### src/rtl/uart1_rx.sv
// UART1 serial receiver: 8N1 frames from rx1 rebuilt into bytes with a valid/ack handshake.
// Reports stop-bit framing errors and overruns; bit timing comes from CLKS_PER_BIT.
module uart1_rx #(
  parameter int CLKS_PER_BIT = 8
) (
  input  logic       clk,
  input  logic       rst,
  input  logic       rx1,
  input  logic       data_ack,
  output logic [7:0] data_out,
  output logic       data_valid,
  output logic       frame_error,
  output logic       overrun,
  output logic       serial_in_active
);

  localparam int HALF_BIT = CLKS_PER_BIT / 2;
  localparam logic [7:0] LAST_CYC = 8'(CLKS_PER_BIT - 1);
  localparam logic [7:0] HALF_LAST = 8'(HALF_BIT - 1);

  typedef enum logic [2:0] {
    IDLE      = 3'd0,
    START     = 3'd1,
    DATA      = 3'd2,
    STOP      = 3'd3,
    WAIT_HIGH = 3'd4
  } state_t;

  logic       sync1_r;
  logic       rxs_r;
  state_t     state_r, state_s;
  logic [7:0] cyc_r, cyc_s;
  logic [2:0] bit_r, bit_s;
  logic [7:0] shift_r, shift_s;
  logic       commit_s;
  logic       ferr_s;
  logic       ack_s;

  assign ack_s = data_valid & data_ack;

  // Two-flop synchronizer, preset to the idle-high line level.
  always_ff @(posedge clk or negedge rst) begin
    if (!rst) begin
      sync1_r <= 1'b1;
      rxs_r   <= 1'b1;
    end else begin
      sync1_r <= rx1;
      rxs_r   <= sync1_r;
    end
  end

  // Frame state, counters and shift register.
  always_ff @(posedge clk or negedge rst) begin
    if (!rst) begin
      state_r <= IDLE;
      cyc_r   <= 8'd0;
      bit_r   <= 3'd0;
      shift_r <= 8'd0;
    end else begin
      state_r <= state_s;
      cyc_r   <= cyc_s;
      bit_r   <= bit_s;
      shift_r <= shift_s;
    end
  end

  // Next-state logic; counting restarts at the start-bit midpoint so data samples land mid-bit.
  always_comb begin
    state_s  = state_r;
    cyc_s    = cyc_r;
    bit_s    = bit_r;
    shift_s  = shift_r;
    commit_s = 1'b0;
    ferr_s   = 1'b0;
    case (state_r)
      IDLE: begin
        if (!rxs_r) begin
          state_s = START;
          cyc_s   = 8'd0;
        end else begin
          state_s = IDLE;
        end
      end
      START: begin
        if (cyc_r == HALF_LAST) begin
          if (rxs_r) begin
            state_s = IDLE;
          end else begin
            state_s = DATA;
            cyc_s   = 8'd0;
            bit_s   = 3'd0;
          end
        end else begin
          cyc_s = cyc_r + 8'd1;
        end
      end
      DATA: begin
        if (cyc_r == LAST_CYC) begin
          shift_s[bit_r] = rxs_r;
          cyc_s          = 8'd0;
          bit_s          = bit_r + 3'd1;
          if (bit_r == 3'd7) begin
            state_s = STOP;
          end else begin
            state_s = DATA;
          end
        end else begin
          cyc_s = cyc_r + 8'd1;
        end
      end
      STOP: begin
        if (cyc_r == LAST_CYC) begin
          cyc_s = 8'd0;
          if (rxs_r) begin
            commit_s = 1'b1;
            state_s  = IDLE;
          end else begin
            ferr_s  = 1'b1;
            state_s = WAIT_HIGH;
          end
        end else begin
          cyc_s = cyc_r + 8'd1;
        end
      end
      WAIT_HIGH: begin
        if (rxs_r) begin
          state_s = IDLE;
        end else begin
          state_s = WAIT_HIGH;
        end
      end
      default: begin
        state_s = IDLE;
        cyc_s   = 8'd0;
        bit_s   = 3'd0;
      end
    endcase
  end

  // Output byte handshake; an ack coinciding with a commit frees the slot for the new byte.
  always_ff @(posedge clk or negedge rst) begin
    if (!rst) begin
      data_out         <= 8'd0;
      data_valid       <= 1'b0;
      frame_error      <= 1'b0;
      overrun          <= 1'b0;
      serial_in_active <= 1'b0;
    end else begin
      frame_error      <= ferr_s;
      serial_in_active <= (state_s != IDLE);
      if (commit_s && data_valid && !data_ack) begin
        overrun <= 1'b1;
      end else if (commit_s) begin
        data_out   <= shift_r;
        data_valid <= 1'b1;
        if (ack_s) begin
          overrun <= 1'b0;
        end
      end else if (ack_s) begin
        data_valid <= 1'b0;
        overrun    <= 1'b0;
      end
    end
  end

endmodule

### config.mk
export PLATFORM = asap7
export DESIGN_NAME = uart1_rx
export DESIGN_NICKNAME = d
export VERILOG_FILES = /design/src/rtl/uart1_rx.sv
export SDC_FILE = /design/constraint.sdc
export NUM_CORES = 1
export LEC_CHECK = 0
export ABC_CLOCK_PERIOD_IN_PS = 280
export CORE_MARGIN = 1.5
export CORE_UTILIZATION = 40
export CORNER = TC
export DETAILED_ROUTE_END_ITERATION = 8
export DONT_BUFFER_PORTS = 1
export PLACE_DENSITY = 0.63
export SYNTH_ARGS = -nofsm -noshare
export SYNTH_HDL_FRONTEND = slang
export SYNTH_SLANG_ARGS = --single-unit
### constraint.sdc
# times in ps, capacitances in fF
create_clock -name clk -period 280 [get_ports clk]
set_clock_uncertainty 20 [all_clocks]
set_input_delay 42 -clock clk [delete_from_list [all_inputs] [get_ports clk]]
set_output_delay 42 -clock clk [all_outputs]
set_load 5 [all_outputs]
==> results of run 1 <==
-- path summary, 6_finish.rpt --
path | startpoint | end | cells after the start
max | cyc_r[3] | data_out[0] | 6
min in group clk | data_ack | overrun | 4
max in group asynchronous | rst | sync1_r | 2
min reg2reg | sync1_r | rxs_r | 1
max reg2reg | cyc_r[3] | data_out[0] | 6
min | rst | data_out[2] | 2
-- final cells by class --
cell class	instances	area (µm²)
Timing Repair Buffer	47	4.10
Sequential cell	36	13.6
Multi-Input combinational cell	121	13.1
Tap cell	62	1.81
Fill cell	391	34.6
Tie cell	36	1.57
Inverter	34	1.50
Clock buffer	7	0.642
-- through the flow --
stage / area (µm²) / hold WS [ps] / instances / power, µW
6_report: 36.3 / 9.98 / 343 / 700
5_1_grt: 36.3 / 8.59 / 343 / 726
4_1_cts: 35.9 / 10.0 / 339 / 688
3_5_place_dp: 34.0 / 2.01 / 319 / 584
3_3_place_gp: 34.0 / 2.09 / 319 / 580
2_1_floorplan: 30.6 / -4.67 / 238 / 524
-- registers in the layout, indices dropped and copies added (netlist names), 3 cells and up --
register	cells
bit_r	3
cyc_r	8
shift_r	8
state_r	3
data_out	8
-- cells in the final DEF, fill, tap and decap left out, drive strengths merged --
cell / count
AND2: 11
AND3: 12
AND4: 8
AND5: 5
AO21: 15
AO22: 1
AO221: 1
AO31: 1
AO32: 2
AOI21: 11
AOI211: 1
AOI22: 1
BUF: 54
DFFASRHQN: 36
INV: 34
NAND2: 13
NAND3: 1
NOR2: 5
NOR3: 1
OA21: 9
OA211: 3
OA31: 1
OAI21: 1
OAI22: 2
OR2: 1
OR3: 8
OR4: 4
OR5: 1
TIEHI: 36
XNOR2: 2
-- cells in the mapped netlist --
cell | instances | share of area
OA211x2 | 3 | 0.012
NOR2x1 | 5 | 0.015
INVx1 | 33 | 0.050
BUFx3 | 2 | 0.0060
AND2x2 | 7 | 0.021
AO21x1 | 15 | 0.045
OR4x2 | 1 | 0.0040
NOR3x1 | 1 | 0.0055
OR5x1 | 1 | 0.0040
BUFx2 | 5 | 0.013
AND4x2 | 2 | 0.0080
AOI21x1 | 11 | 0.044
AND5x1 | 5 | 0.020
AND4x1 | 6 | 0.021
AO32x1 | 2 | 0.0080
AND2x4 | 4 | 0.020
BUFx6f | 4 | 0.020
OA31x2 | 1 | 0.0075
AO31x2 | 1 | 0.0080
AO221x2 | 1 | 0.0055
OAI22x1 | 2 | 0.010
OR2x2 | 1 | 0.0030
AOI22x1 | 1 | 0.0050
OA21x2 | 9 | 0.032
AND3x1 | 12 | 0.036
OR4x1 | 3 | 0.011
INVx2 | 1 | 0.0020
DFFASRHQNx1 | 36 | 0.47
AO22x1 | 1 | 0.0045
OAI21x1 | 1 | 0.0040
NAND2x1 | 13 | 0.039
TIEHIx1 | 1 | 0.0015
AOI211x1 | 1 | 0.0060
NAND3x1 | 1 | 0.0055
XNOR2x2 | 2 | 0.011
OR3x1 | 8 | 0.024
-- layer usage --
metal	routed length, µm	part of all wire
M6	0	0
M2	200	0.39
M7	0	0
M3	271	0.53
M4	33	0.064
M5	11	0.021
-- what timing repair did --
item,in CTS,in global routing
hold buffers,9,0
gates resized for setup,3,3
hold endpoints to repair,44,0
pin swaps,4,15
endpoints found under the setup margin,15,16
setup buffers,4,4
cloned,0,0
-- worst max-delay path: stages, from the launching register on --
cell and delay [ps]:
DFFASRHQNx1 77, INVx1 20, OR5x1 51, OR4x1 45
BUFx6f 27, NAND2x1 13, OA21x2 23
-- kinds of logic after synthesis --
| logic type | Yosys count | share of synthesized area |
|---|---|---|
| buffers and inverters | 45 | 0.0902 |
| AND/OR/NAND/NOR | 70 | 0.237 |
| flip-flops | 36 | 0.469 |
| AO/OA/AOI/OAI | 49 | 0.191 |
| other | 1 | 0.00150 |
| XOR/XNOR | 2 | 0.0110 |
-- power groups by stage --
stage / combinational (µW) / clock, µW / sequential, µW
finish: 375 / 83.5 / 241
global route: 391 / 89.7 / 245
CTS: 362 / 84.6 / 241
detailed placement: 338 / 0 / 246
global placement: 334 / 0 / 246
floorplan: 283 / 0 / 240
==> impl_metrics.tcl, run 1 <==
set metrics [dict create \
    status "complete, but fails checks" \
    violations "setup timing" \
    grt_pass1_vias 1896 \
    vias_per_cell 5.97 \
    gp_congestion 0.517 \
    area_growth_pct 24.8 \
    ant_nets 0 \
    start_util 0.410 \
    setup_tns_ps -74.4 \
    postLayoutCoreUtil 0.512 \
    grt_pass1_wl_um 866 \
    pwr-share-clk 0.119 \
    ys_seq_area_frac 0.469 \
    syn_inst 203 \
    internal-power_uw 419 \
    seqPwrFrac 0.345 \
    die_area_um2 133 \
    m3_usage 0.103 \
    routed_wl_um 516 \
    die_h_um 11.5 \
    p_sw_uw 281 \
    drv_cap 0 \
    dp_hpwl_um 392 \
    comb_power_share 0.536 \
    die_x_um 11.5 \
    finalCritPeriodShare 1.05 \
    max_freq_mhz 3420 \
    avgSynthCellArea_um2 0.143 \
    layout_setup_ws_ps -12.6 \
    end_kind "register" \
    cts.htree.levels 2 \
    drt_iter0_markers 28 \
    ios 16 \
    clock_sinks 36 \
    r2r_slack_ps -13 \
    clkLatencyLatePin_ps 51 \
    tightestPinTransition_ps 160 \
    yosys_register_bits 36 \
    root_buffer "BUFx2" \
    period_needed_ps 293 \
    routedWlPerCell_um 1.50 \
    hold_violations 0 \
    vdd_ir_drop_max_v 0.00428 \
    grt_max_degree 37 \
    worstPathMaxFanout 9 \
    start_kind "register" \
    drt_pre_antenna_iters 4 \
    cts_buffers 5 \
    maxSlewHeadroom 0.499 \
    fin_nets 285 \
    synth.distinct_cells 36 \
    rsz0062_at_grt "yes" \
    worstPathRequired_ps 296 \
    layout-drive-gt1-share 0.324 \
    vias 2049 \
    hp-class "input pin to asynchronous set/reset pin" \
    placementRows 31 \
    port_buffers 0 \
    drv_slew 0 \
    grt-busiest-layer "M3" \
    core-area_um2 71.0 \
    diodes 0 \
    grt_use_m2 0.103 \
    gr-total-overflow 0 \
    setup_violations 9 \
    power_leakage_uw 0.0285 \
    cts_max_path_buffers 2 \
    drc 0 \
    synth_area_um2 29.1 \
    pre_cts_ws_ps -10.1 \
    critPathArrivalTime_ps 308 \
    powerDensity_mw_per_mm2 19300 \
    sw_frac_of_total 0.401 \
    path_class "register to register" \
    m4_usage 0.0178 \
    ys.warnings.count 1 \
    clkTransAtPathRegs_ps 32 \
    cts_tree "done" \
    grt_usage 0.0486 \
]
Note: power is estimated with default switching activity, not from simulation.
==> inputs of run 2 (changes only) <==
--- a/config.mk
+++ b/config.mk
@@ -5,6 +5,7 @@
 export SDC_FILE = /design/constraint.sdc
 export NUM_CORES = 1
 export LEC_CHECK = 0
+export ABC_AREA = 1
 export ABC_CLOCK_PERIOD_IN_PS = 280
 export CORE_MARGIN = 1.5
 export CORE_UTILIZATION = 40
==> run 2 against run 1 <==
Compared with the run above:
- the flow now finishes without violations
- combinational power up 19%
- final cell count grew 17%
- routed wire length is 8.5% higher
- clock power increased by 9.0%
- sequential share of layout area fell by 5.6 points
- largest cell class is now multi-input combinational cells
- via count rose by 6.2%
==> impl_metrics.tcl, run 2 <==
set metrics [dict create \
    r2r_slack_ps 7 \
    maxSlewHeadroom 0.494 \
    synth_most_common_cell "DFFASRHQNx1" \
    synthFlopType "DFFASRHQNx1" \
    yosys_register_bits 36 \
    yosys.area.top_type "DFFASRHQNx1" \
    vdd_ir_drop_max_v 0.00371 \
    startpoint "cyc_r[0]" \
    synth_commonest_cells "DFFASRHQNx1 (36), INVx1 (34), NAND2x1 (27), NOR2x1 (27), NAND2x2 (22)" \
    synth.distinct_cells 30 \
    drt_iter0_markers 28 \
    end_kind "register" \
    cts_tree "done" \
    start_util 0.411 \
    setup_violations 0 \
    hold_violations 0 \
    fin_nets 337 \
    synthXorXnorAreaFrac 0.0181 \
    whs_ps 7.35 \
    grt_max_degree 37 \
    clkTransAtPathRegs_ps 35 \
    clkLatencyLatePin_ps 54 \
    grt_pass1_vias 2115 \
    routed_wl_um 560 \
    cts_buffers 5 \
    yosys.area_share.adder 0 \
    die_x_um 12.4 \
    layout-drive-gt1-share 0.326 \
    ios 16 \
    start_kind "register" \
    port_buffers 0 \
    worstPathMaxFanout 6 \
    routedWlPerCell_um 1.39 \
    drt_pre_antenna_iters 4 \
    syn_inst 256 \
    vias 2176 \
    gp_congestion 0.539 \
    drc 0 \
    cts.htree.levels 2 \
    reg_top3 "cyc_r: 8 flops, data_out: 8 flops, shift_r: 8 flops" \
    dp_hpwl_um 450 \
    core-area_um2 86.3 \
    synthTopCellsByArea "DFFASRHQNx1 (39%), NAND2x2 (9.1%), OAI21x1 (6.9%), NAND2x1 (6.7%), NOR2x1 (6.7%)" \
    r2r-start "cyc_r[0]" \
    drv_slew 0 \
    gr-total-overflow 0 \
    ant_nets 0 \
    die_h_um 12.4 \
    rsz0062_at_grt "yes" \
    die_area_um2 154 \
    diodes 0 \
    synth_simple_gate_area_frac 0.386 \
    avgSynthCellArea_um2 0.138 \
    postLayoutCoreUtil 0.495 \
    async_flop_share 1.00 \
    fillers 453 \
    area_growth_pct 20.5 \
    ys_seq_area_frac 0.385 \
    finalCritPeriodShare 0.976 \
    period_needed_ps 273 \
    ys.warnings.count 1 \
    netlist.area_leader.share 0.385 \
    final_cells 402 \
    synth_comb_area_leader "simple AND/OR/NAND/NOR gates" \
    hp-class "input pin to asynchronous set/reset pin" \
    vias_per_cell 5.41 \
    seq_area_um2 13.6 \
    grt_usage 0.0487 \
    mostFrequentLayoutCells "DFFASRHQNx1 (36), TIEHIx1 (36), INVx1 (34)" \
    clock_sinks 36 \
    root_buffer "BUFx2" \
    drv_cap 0 \
    multi_input_area_um2 18.9 \
    tightestPinTransition_ps 162 \
    dp.cells 376 \
    synth_compound_area_frac 0.127 \
    grt_pass1_wl_um 975 \
    worstPathRequired_ps 296 \
    power_leakage_uw 0.0332 \
    path_class "register to register" \
    critPathArrivalTime_ps 289 \
    synth_area_um2 35.4 \
    powerDensity_mw_per_mm2 17800 \
    placementRows 34 \
    max_freq_mhz 3660 \
    cts_max_path_buffers 2 \
    status "finished, final reports clean" \
]
-- run 2: changes by cell type in the layout (fill, tap and decap cells not counted), sizes merged, moves of 8 or more --
| cell | previous run | this run |
|---|---|---|
| NAND3 | 1 | 11 |
| AND4 | 8 | 0 |
| AND3 | 12 | 3 |
| OAI21 | 1 | 21 |
| NOR2 | 5 | 34 |
| NAND2 | 13 | 49 |
| INV | 34 | 47 |
-- run 2: power by group --
part           switching, µW  internal (µW)
Sequential              34.9            190
Clock                   54.7           36.3
Combinational            267            179
Total                    356            405
-- run 2: what timing repair did --
item	CTS	global route
pin swaps	3	8
resized for setup	1	0
endpoints found under the setup margin	6	22
setup buffers	3	6
endpoints found under the hold margin	39	1
hold buffers	8	1
-- run 2: worst paths after layout --
| kind | to | depth (start not counted) |
|---|---|---|
| worst max-delay path | serial_in_active | 6 |
| worst min-delay path | cyc_r[7] | 2 |
| worst max register to register | serial_in_active | 6 |
| worst min register to register | rxs_r | 1 |
| max in group asynchronous | rxs_r | 2 |
| min in group clk | sync1_r | 4 |
-- run 2: critical path, cell delays in order, from the launching register on --
cell	delay (ps)
DFFASRHQNx1	84
NOR2x2	30
NAND2x2	18
OAI21x1	32
NAND3x1	31
NOR2x1	24
NAND2x2	16
-- run 2: cells by family (layout without fill, tap and decap cells) --
logic type,Yosys count,count (layout)
compound gates,41,41
xor+xnor,4,4
simple gates,123,123
flops,36,36
buf+inv,51,94
other cells,1,36
-- run 2: final cells by class --
class | count | area share
Clock buffer | 6 | 0.0133
Clock inverter | 2 | 0.00376
Inverter | 45 | 0.0519
Multi-Input combinational cell | 168 | 0.443
Sequential cell | 36 | 0.320
Tap cell | 68 | 0.0465
Tie cell | 36 | 0.0369
Timing Repair Buffer | 41 | 0.0851
-- run 2: routing by layer --
metal	vias to the layer above	wire, µm	GRT usage
M7	-	0	0
M6	0	0	0
M5	0	9	0.0135
M4	8	36	0.00917
M3	69	274	0.0940
M2	1195	239	0.120
M1	904	-	-
-- run 2: per-stage QoR --
stage / setup WS, ps / power, µW / area [µm²] / TNS (ps)
finish: 6.65 / 761 / 42.7 / 0
global route: -4.30 / 794 / 42.7 / -13.8
CTS: -0.114 / 754 / 42.0 / -0.114
detailed placement: 0.452 / 655 / 40.3 / 0
global placement: 4.71 / 651 / 40.3 / 0
floorplan: 1.73 / 601 / 36.9 / 0
==> inputs of run 3 (changes only) <==
--- a/config.mk
+++ b/config.mk
@@ -7,12 +7,14 @@
 export LEC_CHECK = 0
 export ABC_AREA = 1
 export ABC_CLOCK_PERIOD_IN_PS = 280
+export CELL_PAD_IN_SITES_DETAIL_PLACEMENT = 1
+export CELL_PAD_IN_SITES_GLOBAL_PLACEMENT = 1
 export CORE_MARGIN = 1.5
 export CORE_UTILIZATION = 40
 export CORNER = TC
 export DETAILED_ROUTE_END_ITERATION = 8
 export DONT_BUFFER_PORTS = 1
-export PLACE_DENSITY = 0.63
+export PLACE_DENSITY = 0.73
 export SYNTH_ARGS = -nofsm -noshare
 export SYNTH_HDL_FRONTEND = slang
 export SYNTH_SLANG_ARGS = --single-unit
==> run 3 against run 2 <==
Compared with the run above:
- routed wire length rose by 11%
- clock power is 0.8% higher
- register-to-register slack worse by 3 ps
- combinational power grew 1%
- flip-flop and latch count stayed put
==> impl_metrics.tcl, run 3 (synthesized netlist as in run 2, its figures left out) <==
set metrics [dict create \
    setup_tns_ps 0 \
    setup_violations 0 \
    drt_pre_antenna_iters 2 \
    vdd_ir_drop_max_v 0.00380 \
    finalCritPeriodShare 0.987 \
    status "finished, final reports clean" \
    r2r-start "cyc_r[0]" \
    multi_input_area_um2 19.0 \
    path_class "register to register" \
    layout-drive-gt1-share 0.337 \
    ant_nets 0 \
    r2r_end "shift_r[6]" \
    drc 0 \
    routed_wl_um 622 \
    die_h_um 12.4 \
    dp_hpwl_um 480 \
    max_freq_mhz 3620 \
    cts.htree.levels 2 \
    port_buffers 0 \
    drt_iter0_markers 25 \
    end_kind "register" \
    power_leakage_uw 0.0338 \
    reg_top3 "cyc_r: 8 flops, data_out: 8 flops, shift_r: 8 flops" \
    whs_ps 7.87 \
    rsz0062_at_grt "yes" \
    cts_max_path_buffers 2 \
    powerDensity_mw_per_mm2 17800 \
    maxSlewHeadroom 0.493 \
    mostFrequentLayoutCells "DFFASRHQNx1 (36), TIEHIx1 (36), INVx1 (34), BUFx3 (34), NOR2x1 (27)" \
    drv_slew 0 \
    vias_per_cell 5.58 \
    startpoint "cyc_r[0]" \
    start_kind "register" \
    vias 2265 \
    grt_max_degree 37 \
    dp.cells 374 \
    clkTransAtPathRegs_ps 39 \
    area_growth_pct 21.5 \
    endpoint "shift_r[6]" \
    die_area_um2 154 \
    final_cells 406 \
    postLayoutCellArea_um2 43.0 \
    cts_tree "done" \
    tightestPinTransition_ps 162 \
    start_util 0.411 \
    ios 16 \
    cts_buffers 5 \
    seq_area_um2 13.6 \
    diodes 0 \
    place_area_um2 40.2 \
    ff2ff_path_depth 7 \
    fin_nets 341 \
    grt_pass1_vias 2220 \
    die_x_um 12.4 \
    drv_cap 0 \
    hp-class "input pin to asynchronous set/reset pin" \
    clkLatencyLatePin_ps 55 \
    placementRows 34 \
    critPathArrivalTime_ps 294 \
    period_needed_ps 276 \
    core-area_um2 86.3 \
    gp_congestion 0.553 \
    hold_violations 0 \
    routedWlPerCell_um 1.53 \
    worstPathMaxFanout 7 \
    grt_usage 0.0527 \
    total_power_uw 768 \
    worstPathRequired_ps 297 \
    root_buffer "BUFx2" \
    r2r_slack_ps 4 \
    gr-total-overflow 0 \
    fillers 603 \
    grt_pass1_wl_mm 1.05 \
    clock_sinks 36 \
]
==> run 3: cell count changes in the layout (fill, tap and decap cells not counted), sizes merged <==
cell / delta
BUF: +4
==> run 3: metrics by stage <==
stage / utilization / setup WS, ps
final: 0.499 / 3.53
after global placement: 0.466 / 4.29
after floorplan: - / 1.73
after CTS: 0.487 / -0.260
after detailed placement: 0.466 / -1.25
after global routing: 0.499 / -7.17
==> run 3: repair_timing <==
action,4_1_cts,5_1_grt
setup endpoints to repair,6,23
pin swaps,2,18
hold buffers,9,0
gates resized for setup,0,2
hold endpoints to repair,39,0
setup buffers,5,10
==> run 3: worst min path at each step <==
stage	startpoint	endpoint	slack, ps	cells past startpoint
after floorplan	rst	rxs_r	-5	0
after global placement	rst	rxs_r	1	0
after detailed placement	rst	sync1_r	1	0
after CTS	rx1	sync1_r	10	4
after global routing	rx1	sync1_r	8	4
final	rst	cyc_r[0]	8	2
==> run 3: layout make-up <==
class,count,share of cell area
tie,36,0.0366
tap,68,0.0461
clock inverter,2,0.00373
multi-input combinational,168,0.441
sequential,36,0.317
timing repair buffer,45,0.0912
clock buffer,6,0.0132
inverter,45,0.0515
==> run 3: critical path, cell delays in order, from the launching register on <==
cell	delay [ps]
DFFASRHQNx1	86
NOR2x2	28
NAND2x2	16
NOR2x2	27
BUFx3	27
NAND2x2	10
OR3x1	30
NAND2x1	12
==> run 3: layer usage <==
layer	wire, µm	vias up	GRT usage
M1	-	912	-
M2	259	1279	0.122
M3	316	64	0.107
M4	38	10	0.0152
M5	8	0	0.0113
M6	0	0	0
M7	0	-	0
==> run 3: power by group <==
part	internal [µW]	switching, µW	leakage, µW
Clock	36.3	55.3	0.000827
Combinational	181	271	0.0269
Sequential	190	34.2	0.00604
Total	407	361	0.0338
